`config.mk`:
```
export PLATFORM = ihp-sg13g2
export DESIGN_NAME = ssd_scan_decoder
export DESIGN_NICKNAME = d
export VERILOG_FILES = /design/src/rtl/ssd_scan_decoder.sv
export SDC_FILE = /design/constraint.sdc
export NUM_CORES = 1
export LEC_CHECK = 0
export BUFFER_PORTS_ARGS = -buffer_cell sg13g2_buf_2
export CAP_MARGIN = 10
export CORE_AREA = 18 18 132 147
export CTS_CLUSTER_DIAMETER = 30
export DETAILED_ROUTE_END_ITERATION = 7
export DIE_AREA = 0 0 150 165
export MAX_ROUTING_LAYER = Metal4
export SLEW_MARGIN = 0
export SYNTH_ARGS = -nofsm -noshare
export SYNTH_HDL_FRONTEND = slang
export SYNTH_SLANG_ARGS = --single-unit
```
`constraint.sdc`:
```
create_clock -name clk -period 2 [get_ports clk]
set_clock_uncertainty 0.15 [all_clocks]
set_input_delay 0.1 -clock clk [delete_from_list [all_inputs] [get_ports clk]]
set_output_delay 0.1 -clock clk [all_outputs]
set_load 0.02 [all_outputs]
```
`src/rtl/ssd_scan_decoder.sv`:
```
// ssd_scan_decoder: receive-side decoder for a multiplexed, active-low
// seven-segment display bus. It waits for each digit's pattern to be stable,
// decodes it to a hex nibble and assembles full frames. Frames are presented
// on a valid/ready port.
// Optional feature: define SSD_SCAN_DEC_DP_EN to also sample the decimal
// point (dp_in) and present it per digit on dp_out.
module ssd_scan_decoder #(
  parameter int DIGITS        = 4,
  parameter int STABLE_CYCLES = 8
) (
  input  logic                  clk,
  input  logic                  rst,
  input  logic [6:0]            seg_in,
  input  logic [DIGITS-1:0]     an_in,
`ifdef SSD_SCAN_DEC_DP_EN
  input  logic                  dp_in,
  output logic [DIGITS-1:0]     dp_out,
`endif
  output logic [4*DIGITS-1:0]   value_out,
  output logic                  err_out,
  output logic                  overrun_out,
  output logic                  valid_out,
  input  logic                  ready_in
);

`ifdef SSD_SCAN_DEC_DP_EN
  localparam int DPW = 1;
`else
  localparam int DPW = 0;
`endif
  localparam int SW    = DIGITS + 7 + DPW;
  localparam int IDX_W = (DIGITS > 1) ? $clog2(DIGITS) : 1;
  localparam logic [7:0] CNT_LAST = 8'(STABLE_CYCLES - 1);

  typedef enum logic [1:0] {BLANK, SETTLE, LOCKED} state_t;

  // Active-low pattern to {error, nibble}; unknown patterns give nibble 0.
  function automatic logic [4:0] dec7(input logic [6:0] p);
    case (p)
      7'h40: dec7 = 5'h00;  7'h79: dec7 = 5'h01;
      7'h24: dec7 = 5'h02;  7'h30: dec7 = 5'h03;
      7'h19: dec7 = 5'h04;  7'h12: dec7 = 5'h05;
      7'h02: dec7 = 5'h06;  7'h78: dec7 = 5'h07;
      7'h00: dec7 = 5'h08;  7'h10: dec7 = 5'h09;
      7'h08: dec7 = 5'h0A;  7'h03: dec7 = 5'h0B;
      7'h46: dec7 = 5'h0C;  7'h21: dec7 = 5'h0D;
      7'h06: dec7 = 5'h0E;  7'h0E: dec7 = 5'h0F;
      default: dec7 = 5'h10;
    endcase
  endfunction

  logic [SW-1:0]        smp_d, smp_q, prv_q;
  state_t               state_q;
  logic [7:0]           cnt_q;
  logic [DIGITS-1:0]    seen_q;
  logic [3:0]           slot_nib_q [DIGITS];
  logic [DIGITS-1:0]    slot_err_q;
  logic [4*DIGITS-1:0]  slot_flat;
  logic [4*DIGITS-1:0]  value_q;
  logic                 err_q, ovr_q, valid_q;
  logic [DIGITS-1:0]    anl;
  logic [IDX_W-1:0]     dig;
  logic                 onehot;
  logic [4:0]           dec;
  logic                 frame_done;
  int                   ones;
`ifdef SSD_SCAN_DEC_DP_EN
  logic [DIGITS-1:0]    slot_dp_q;
  logic [DIGITS-1:0]    dp_q;
  assign smp_d  = {dp_in, an_in, seg_in};
  assign dp_out = dp_q;
`else
  assign smp_d  = {an_in, seg_in};
`endif

  assign dec         = dec7(smp_q[6:0]);
  assign frame_done  = &seen_q;
  assign value_out   = value_q;
  assign err_out     = err_q;
  assign overrun_out = ovr_q;
  assign valid_out   = valid_q;

  // Find which anode is low in the registered sample and whether it is unique.
  always_comb begin
    anl    = ~smp_q[7 +: DIGITS];
    ones   = 0;
    dig    = '0;
    for (int i = 0; i < DIGITS; i++) begin
      if (anl[i]) begin
        ones = ones + 1;
        dig  = IDX_W'(i);
      end
    end
    onehot = (ones == 1);
  end

  // Flatten the slot nibbles into frame order.
  always_comb begin
    slot_flat = '0;
    for (int i = 0; i < DIGITS; i++) slot_flat[4*i +: 4] = slot_nib_q[i];
  end

  // Register the raw bus every cycle; idle value is "no anode, all segments off".
  always_ff @(posedge clk or posedge rst) begin
    if (rst) smp_q <= '1;
    else     smp_q <= smp_d;
  end

  // Capture FSM: count equal samples of a one-hot digit, then write its slot.
  always_ff @(posedge clk or posedge rst) begin
    if (rst) begin
      state_q    <= BLANK;
      cnt_q      <= '0;
      seen_q     <= '0;
      prv_q      <= '1;
      slot_err_q <= '0;
      for (int i = 0; i < DIGITS; i++) slot_nib_q[i] <= '0;
`ifdef SSD_SCAN_DEC_DP_EN
      slot_dp_q  <= '0;
`endif
    end else begin
      prv_q <= smp_q;
      if (frame_done) seen_q <= '0;
      if (smp_q != prv_q) begin
        state_q <= onehot ? SETTLE : BLANK;
        cnt_q   <= onehot ? 8'd1 : 8'd0;
      end else if (state_q == SETTLE) begin
        if (cnt_q == CNT_LAST) begin
          slot_nib_q[dig] <= dec[3:0];
          slot_err_q[dig] <= dec[4];
`ifdef SSD_SCAN_DEC_DP_EN
          slot_dp_q[dig]  <= ~smp_q[SW-1];
`endif
          seen_q[dig]     <= 1'b1;
          state_q         <= LOCKED;
        end else begin
          cnt_q <= cnt_q + 8'd1;
        end
      end
    end
  end

  // Output port: load completed frames, track overrun, retire on accept.
  always_ff @(posedge clk or posedge rst) begin
    if (rst) begin
      value_q <= '0;
      err_q   <= 1'b0;
      ovr_q   <= 1'b0;
      valid_q <= 1'b0;
`ifdef SSD_SCAN_DEC_DP_EN
      dp_q    <= '0;
`endif
    end else if (frame_done) begin
      value_q <= slot_flat;
      err_q   <= |slot_err_q;
      valid_q <= 1'b1;
`ifdef SSD_SCAN_DEC_DP_EN
      dp_q    <= slot_dp_q;
`endif
      if (valid_q && !ready_in) ovr_q <= 1'b1;
    end else if (valid_q && ready_in) begin
      valid_q <= 1'b0;
      ovr_q   <= 1'b0;
    end
  end

endmodule
```
==> run summary, run 1 <==
Cell Int Power: 2704 uW
Max-fanout violation count: 1
Final hold violations: 0
Slowest CP cell: nor3_1
FMAX: 563.2 MHz
Fin cells: 404
Clk buf depth: 2
Clock tree from TritonCTS: done
Max-cap violation count: 0
Fin Hold WS: 0.07800 ns
Syn Area/Cell: 19.79 um^2
Row count: 33
Reg2Reg Setup Slack: 0.22 ns
First-pass GRT wire length: 15.01 mm
GP Congestion: 0.5848
Tap cells: 0
H-tree Lvls: 4
NetSw: 461.7 uW
Initial antenna violation count: 0
Die area: 24,750 um^2
DRC: 0
Synthesized net count: 332
Setup WS post-layout: 0.2246 ns
Metal4 routed WL: 175 um
CP cell instances: and3_1, nand3_1, nor3_1, nand4_1, buf_1, mux2_1
Commonest cells post-synth: dfrbpq_1 (75), mux2_1 (35), inv_1 (26)
Setup TNS: 0 ns
Setup WS pre-CTS: 0.2521 ns
Layout fillers: 770
Vias in the first global route: 2,525
Area grow syn2layout: 16.81%
CP required: 2.06 ns
Combinational power share: 4.1%
Inserted Clock Buffers: 17
Reg clk slew, reported paths: 0.03 ns
DRT Wirelength: 9.136 mm
Main synth FF type: dfrbpq_1
Clock share of power: 31.1%
Post-synth top area cell: dfrbpq_1
Ports: 33
Antenna-violating nets left: 0
Yosys warns: 1
Endpoint type of the worst setup path: register
HP Class: reg2reg
Sink Count: 75
Worst-skew pair later-pin latency: 0.33 ns
1st-iter DRT viols: 112
Worst slew margin: 83.55%
Power density cells: 430.7 nW/um^2
Delay-heaviest family, CP: simple AND/OR/NAND/NOR gates
Crit path time final: 1.775 ns
Chip width: 150 um
WL Metal3: 3.920 mm
Worst path arrival time: 1.84 ns
Area share of the largest cell type after synthesis: 58.38%
Via count: 2,391
Largest net degree at the start of global routing: 17
Clock Root Buffer: buf_4
Synth Register Bits: 75
Leading cell type by number of instances after synthesis: dfrbpq_1
Metal2 wire length: 5.039 mm
Total GRT Usage: 7.428%
Setup violators final: 0
Via density: 5.918
Failing checks: fanout limit
Sw Ratio: 14.58%
Post-cts resize count: 0
Overflow after GRT: 0
Initial core utilization: 44.35%
Die Y: 165 um
Synth area leaders: dfrbpq_1 (58%), mux2_1 (10%), xnor2_1 (2.8%)
Drt first pass iters: 4
Post-detail-place hpwl: 6.910 mm
Sequential share of the synthesized area: 58.38%
Unrepaired setup endpoints after global routing: false
Lkg Pwr: 0.4721 uW
Slew @ Worst Pin: 0.4126 ns
DP Cell Count: 369
Seq pwr share: 64.7%
ANT cells: 0
Final count of pins violating max slew: 0
Status: finished, violations left
Post-Syn Area: 6294 um^2
Synth Instances: 318
Peak VDD IR: 0.004422 V
Total Power: 3167 uW
Port Buffers: 32
Routed WL per cell: 22.61 um
Core Box Area: 14,190 um^2
Fin nets: 415
Crit start category: register
Critical path class: reg2reg
CP max FO: 6
CP max stage delay: 0.36 ns
Worst Path Buf+Inv: 1
Share of layout cells above drive strength 1: 12.38%
Part of the cycle the worst path needs: 88.77%
Number of distinct library cells after synthesis: 27
final timing paths:
check                              start  cells past startpoint      endpoint
worst max-delay path            cnt_q[1]                      6  slot_flat[9]
worst min-delay path            smp_q[0]                      0      prv_q[0]
worst max register to register  cnt_q[1]                      6  slot_flat[9]
worst min register to register  smp_q[0]                      0      prv_q[0]
max in group asynchronous            rst                      5      cnt_q[5]
min in group asynchronous            rst                      3      smp_q[9]
stage by stage:
step	util (%)	cell area, um^2
after floorplan	-	6294
after global placement	47.36	6721
final	51.81	7352
after CTS	51.81	7352
after detailed placement	47.36	6721
after global routing	51.81	7352
state kept, by name (all words and copies together) (netlist names):
| signal | count |
|---|---|
| err_out | 1 |
| smp_q | 11 |
| cnt_q | 8 |
| slot_err_q | 4 |
| state_q | 2 |
| seen_q | 4 |
| slot_flat | 16 |
| overrun_out | 1 |
| prv_q | 11 |
| value_out | 16 |
| valid_out | 1 |
per-layer routing:
metal / part of all wire, % / global-route usage (%) / vias up
Metal2: 55 / 13.78 / 1028
Metal4: 1.9 / 0 / 0
Metal3: 43 / 8.265 / 37
Metal1: - / - / 1326
Metal5: 0 / - / -
logic make-up (layout without fill, tap and decap cells):
family,Yosys count,in the layout,synth area share (%)
DFF,75,75,58.38
xor gates and xnor gates,22,22,5.074
buffers and inverters,42,128,4.122
and+or+nand+nor,110,110,16.81
muxes,35,35,10.09
AOI/OAI and AO/OA,34,34,5.532
what timing repair did:
item,4_1_cts,5_1_grt
hold endpoints to repair,18,0
setup endpoints to repair,0,0
hold buffers,13,0
setup buffers,0,0
final cells by class:
class	count	area, um^2	share of cell area (%)
Timing Repair Buffer	80	756.6	10.29
Inverter	26	141.5	1.925
Multi-Input combinational cell	201	2361	32.11
Sequential cell	75	3674	49.98
Clock buffer	17	391.9	5.331
Clock inverter	5	27.22	0.3702
worst reg2reg max path: stages, from the launching register on:
cell      delay, ns
dfrbpq_1       0.20
and3_1         0.19
nand3_1        0.22
nor3_1         0.36
nand4_1        0.19
buf_1          0.17
mux2_1         0.16
power groups by stage:
stage | Sequential, uW | Clock [uW] | Combinational (uW)
after detailed placement | 2070 | 0 | 116
final | 2050 | 986 | 131
after global routing | 2050 | 1080 | 146
after floorplan | 2070 | 0 | 79.9
after CTS | 2050 | 1010 | 132
after global placement | 2070 | 0 | 114
layout by cell type, fill, tap and decap left out, drive strengths merged:
cell type    count
a221oi           2
a21oi            7
nand3           15
inv             31
nor4             9
nand3b           2
and2             8
dlygate4sd3     13
nor3             6
a22oi            4
xnor2           12
nand2b           3
or4              2
dfrbpq          75
nand4           12
or2              3
xor2            10
and4             3
a21o             6
buf             84
mux2            35
o21ai           15
nor2            16
nor2b           16
nand2            9
and3             6
Power figures use the tool's default switching activity.
==> inputs of run 2 (changes only) <==
--- a/config.mk
+++ b/config.mk
@@ -5,6 +5,7 @@
 export SDC_FILE = /design/constraint.sdc
 export NUM_CORES = 1
 export LEC_CHECK = 0
+export ABC_CLOCK_PERIOD_IN_PS = 2000
 export BUFFER_PORTS_ARGS = -buffer_cell sg13g2_buf_2
 export CAP_MARGIN = 10
 export CORE_AREA = 18 18 132 147
@@ -12,6 +13,7 @@
 export DETAILED_ROUTE_END_ITERATION = 7
 export DIE_AREA = 0 0 150 165
 export MAX_ROUTING_LAYER = Metal4
+export PLACE_DENSITY = 0.75
 export SLEW_MARGIN = 0
 export SYNTH_ARGS = -nofsm -noshare
 export SYNTH_HDL_FRONTEND = slang
==> run summary, run 2 (synthesis results as in run 1) <==
FF-to-FF Start: cnt_q[2]
Final count of pins violating max slew: 0
Via count: 2,402
Ports: 33
DP Area: 6708 um^2
Metal2 wire length: 4.873 mm
Initial antenna violation count: 0
CP required: 2.06 ns
Antenna-violating nets left: 0
Critical R2R Capture: slot_flat[2]
Worst path arrival time: 1.79 ns
Power density cells: 431.5 nW/um^2
DRC: 0
Port Buffers: 32
Unrepaired setup endpoints after global routing: false
R2R depth: 6
H-tree Lvls: 4
Sink Count: 75
Metal4 routed WL: 261 um
Post-detail-place hpwl: 6.753 mm
Inserted Clock Buffers: 17
Overflow after GRT: 0
Core Box Area: 14,190 um^2
Setup violators final: 0
Initial core utilization: 44.35%
Lkg Pwr: 0.4744 uW
Setup WS pre-CTS: 0.3078 ns
Setup crit start: cnt_q[2]
Cell area after layout: 7323 um^2
ANT cells: 0
Final hold violations: 0
Endpoint type of the worst setup path: register
Setup TNS: 0 ns
Die area: 24,750 um^2
Fin nets: 411
GP Congestion: 0.6133
Tap cells: 0
Post-cts resize count: 0
Reg clk slew, reported paths: 0.03 ns
Commonest non-fill, non-tap cell in the layout: dfrbpq_1
Chip width: 150 um
Slew @ Worst Pin: 0.3955 ns
Clock Root Buffer: buf_4
Max-fanout violation count: 1
Drt first pass iters: 4
Fin Hold WS: 0.04311 ns
Setup WS post-layout: 0.2735 ns
Crit start category: register
Most frequent cells in the layout: dfrbpq_1 (75), mux2_1 (35), buf_2 (33), inv_1 (31), buf_1 (30)
First-pass GRT wire length: 14.86 mm
Routed WL per cell: 22.51 um
Share of layout cells above drive strength 1: 13.00%
Worst-skew pair later-pin latency: 0.33 ns
Part of the cycle the worst path needs: 86.32%
Vias in the first global route: 2,488
Reg2Reg Setup Slack: 0.27 ns
WL Metal3: 3.868 mm
Area grow syn2layout: 16.34%
Status: finished, violations left
DRT Wirelength: 9.004 mm
Clk buf depth: 2
Clock tree from TritonCTS: done
Die Y: 165 um
FMAX: 579.2 MHz
CP max FO: 6
Worst slew margin: 84.22%
Largest net degree at the start of global routing: 17
Peak VDD IR: 0.009434 V
Total GRT Usage: 7.343%
Failing checks: fanout limit
Max-cap violation count: 0
HP Class: in2async
Crit path time final: 1.726 ns
Row count: 33
1st-iter DRT viols: 134
Critical path class: reg2reg
Via density: 6.005
==> run 2: cell count changes in the layout (fill, tap and decap cells not counted) <==
cell / previous run / this run
buf_4: 1 / 2
dlygate4sd3_1: 13 / 12
buf_1: 35 / 30
buf_2: 32 / 33
==> run 2: area by class of cell <==
type,instances,area (um^2)
multi-input combinational,201,2361
timing repair buffer,76,727.6
fill,769,6868
clock buffer,17,391.9
clock inverter,5,27.22
sequential,75,3674
inverter,26,141.5
==> run 2: worst max-delay path by stage <==
| stage | cells past startpoint | end | slack [ns] |
|---|---|---|---|
| after floorplan | 1 | cnt_q[0] | 0.24 |
| after global placement | 6 | slot_flat[2] | 0.33 |
| after detailed placement | 5 | slot_flat[12] | 0.31 |
| after CTS | 5 | slot_flat[14] | 0.28 |
| after global routing | 5 | slot_flat[15] | 0.14 |
| final | 6 | slot_flat[2] | 0.27 |
==> run 2: what timing repair did <==
action	in CTS	in global routing
hold buffers	12	0
setup buffers	0	0
endpoints found under the hold margin	13	0
==> run 2: critical path, stage by stage (launching register included) <==
cell,delay [ns]
dfrbpq_1,0.20
and3_1,0.20
nand3_1,0.22
nor3_1,0.32
nand4_1,0.18
buf_1,0.17
mux2_1,0.16
==> run 2: report_power, final <==
part | switching [uW] | internal [uW] | total (uW)
Sequential | 16.1 | 2030 | 2050
Clock | 372 | 609 | 981
Combinational | 68.9 | 59.4 | 128
==> run 2: metrics by stage <==
stage | cells | util, % | power (uW)
after global placement | 366 | 47.27 | 2180
after detailed placement | 366 | 47.27 | 2183
final | 400 | 51.60 | 3160
after global routing | 400 | 51.60 | 3263
after floorplan | 318 | - | 2149
after CTS | 400 | 51.60 | 3181
==> run 2: per-layer routing <==
layer	share of wire (%)	track usage (%)
Metal3	43	7.961
Metal5	0	-
Metal2	54	13.82
Metal4	2.9	0.07459
==> inputs of run 3 (changes only) <==
--- a/config.mk
+++ b/config.mk
@@ -9,11 +9,13 @@
 export BUFFER_PORTS_ARGS = -buffer_cell sg13g2_buf_2
 export CAP_MARGIN = 10
 export CORE_AREA = 18 18 132 147
-export CTS_CLUSTER_DIAMETER = 30
+export CTS_CLUSTER_DIAMETER = 150
 export DETAILED_ROUTE_END_ITERATION = 7
 export DIE_AREA = 0 0 150 165
 export MAX_ROUTING_LAYER = Metal4
 export PLACE_DENSITY = 0.75
+export RECOVER_POWER = 50
+export SETUP_SLACK_MARGIN = 0.15
 export SLEW_MARGIN = 0
 export SYNTH_ARGS = -nofsm -noshare
 export SYNTH_HDL_FRONTEND = slang
==> run summary, run 3 (synthesis results as in run 1) <==
Fin nets: 412
Part of the cycle the worst path needs: 86.07%
Antenna-violating nets left: 0
Worst-skew pair later-pin latency: 0.33 ns
Drt first pass iters: 4
CP required: 2.06 ns
Largest net degree at the start of global routing: 17
Metal4 routed WL: 209 um
Lkg Pwr: 0.4731 uW
Max-cap violation count: 0
Power density cells: 430.9 nW/um^2
Commonest non-fill, non-tap cell in the layout: dfrbpq_1
Critical path class: reg2reg
Fin cells: 401
ANT cells: 0
Clock Root Buffer: buf_4
Failing checks: fanout limit
Share of layout cells above drive strength 1: 12.97%
Vias in the first global route: 2,488
Crit path time final: 1.721 ns
Post-detail-place hpwl: 6.753 mm
Total GRT Usage: 7.343%
Ports: 33
Core Box Area: 14,190 um^2
Routed WL per cell: 22.53 um
Clock tree from TritonCTS: done
Worst path arrival time: 1.78 ns
Via count: 2,400
Sink Count: 75
Slew @ Worst Pin: 0.3958 ns
WL Metal3: 3.884 mm
Chip width: 150 um
CP max FO: 6
DP Cell Count: 366
1st-iter DRT viols: 148
Max-fanout violation count: 1
Setup violators final: 0
Crit start category: register
Row count: 33
Initial core utilization: 44.35%
Die area: 24,750 um^2
Final count of pins violating max slew: 0
Endpoint type of the worst setup path: register
Layout fillers: 771
Initial antenna violation count: 0
Most frequent cells in the layout: dfrbpq_1 (75), mux2_1 (35), buf_2 (32), inv_1 (31), buf_1 (31)
Metal2 wire length: 4.939 mm
HP Class: in2async
Tap cells: 0
Post-cts resize count: 0
Reg clk slew, reported paths: 0.03 ns
Inserted Clock Buffers: 17
FMAX: 580.9 MHz
Max Used Layer: Metal4
GP Congestion: 0.6133
DRT Wirelength: 9.033 mm
Port Buffers: 32
Unrepaired setup endpoints after global routing: false
H-tree Lvls: 4
Worst slew margin: 84.21%
Overflow after GRT: 0
Final hold violations: 0
Via density: 5.985
First-pass GRT wire length: 14.86 mm
Status: finished, violations left
Setup TNS: 0 ns
Area grow syn2layout: 16.55%
Clk buf depth: 2
DRC: 0
Peak VDD IR: 0.009462 V
Die Y: 165 um
==> run 3: cell types whose count changed in the layout (fill, tap and decap cells not counted), sizes merged <==
cell	delta
buf	+1
==> run 3: final timing paths <==
kind,startpoint,endpoint,slack (ns),cells past startpoint
worst max-delay path,cnt_q[2],slot_flat[2],0.28,6
worst min-delay path,rst,value_out[14],0.04,3
worst max register to register,cnt_q[2],slot_flat[2],0.28,6
worst min register to register,smp_q[3],prv_q[3],0.08,0
max in group asynchronous,rst,prv_q[6],1.12,5
min in group clk,smp_q[3],prv_q[3],0.08,0
==> run 3: per-layer routing <==
metal / vias to the layer above / GRT usage, %
Metal1: 1323 / -
Metal2: 1034 / 13.82
Metal3: 43 / 7.961
Metal4: 0 / 0.07459
Metal5: - / -
==> run 3: through the flow <==
stage,util (%),hold WS (ns),total power [uW],cell area (um^2),worst slack [ns]
2_1_floorplan,-,0.0008382,2149,6294,0.2377
3_3_place_gp,47.27,0.05753,2180,6708,0.3330
3_5_place_dp,47.27,0.05856,2183,6708,0.3078
4_1_cts,51.60,0.03756,3181,7323,0.2826
5_1_grt,51.69,0.04029,3263,7336,0.1535
6_report,51.69,0.04184,3161,7336,0.2786
==> run 3: report_power, final <==
group / total, uW / internal (uW) / switching [uW]
logic: 128 / 59.2 / 68.8
clock network: 982 / 609 / 373
registers: 2050 / 2030 / 16.1
total: 3160 / 2700 / 458
==> run 3: worst max-delay path, cell delays in order, from the launching register on <==
cell and delay (ns):
dfrbpq_1 0.20, and3_1 0.20, nand3_1 0.22, nor3_1 0.31, nand4_1 0.18, buf_1 0.17
mux2_1 0.16
==> run 3: repair_timing <==
action	CTS	global route
hold endpoints to repair	13	0
setup buffers	0	1
hold buffers	12	0
endpoints found under the setup margin	0	4
==> run 3: area by class of cell <==
class / instances / area (um^2) / area share (%)
clock buffer: 17 / 391.9 / 5.343
multi-input combinational: 201 / 2361 / 32.18
sequential: 75 / 3674 / 50.09
inverter: 26 / 141.5 / 1.929
timing repair buffer: 77 / 740.3 / 10.09
clock inverter: 5 / 27.22 / 0.3710
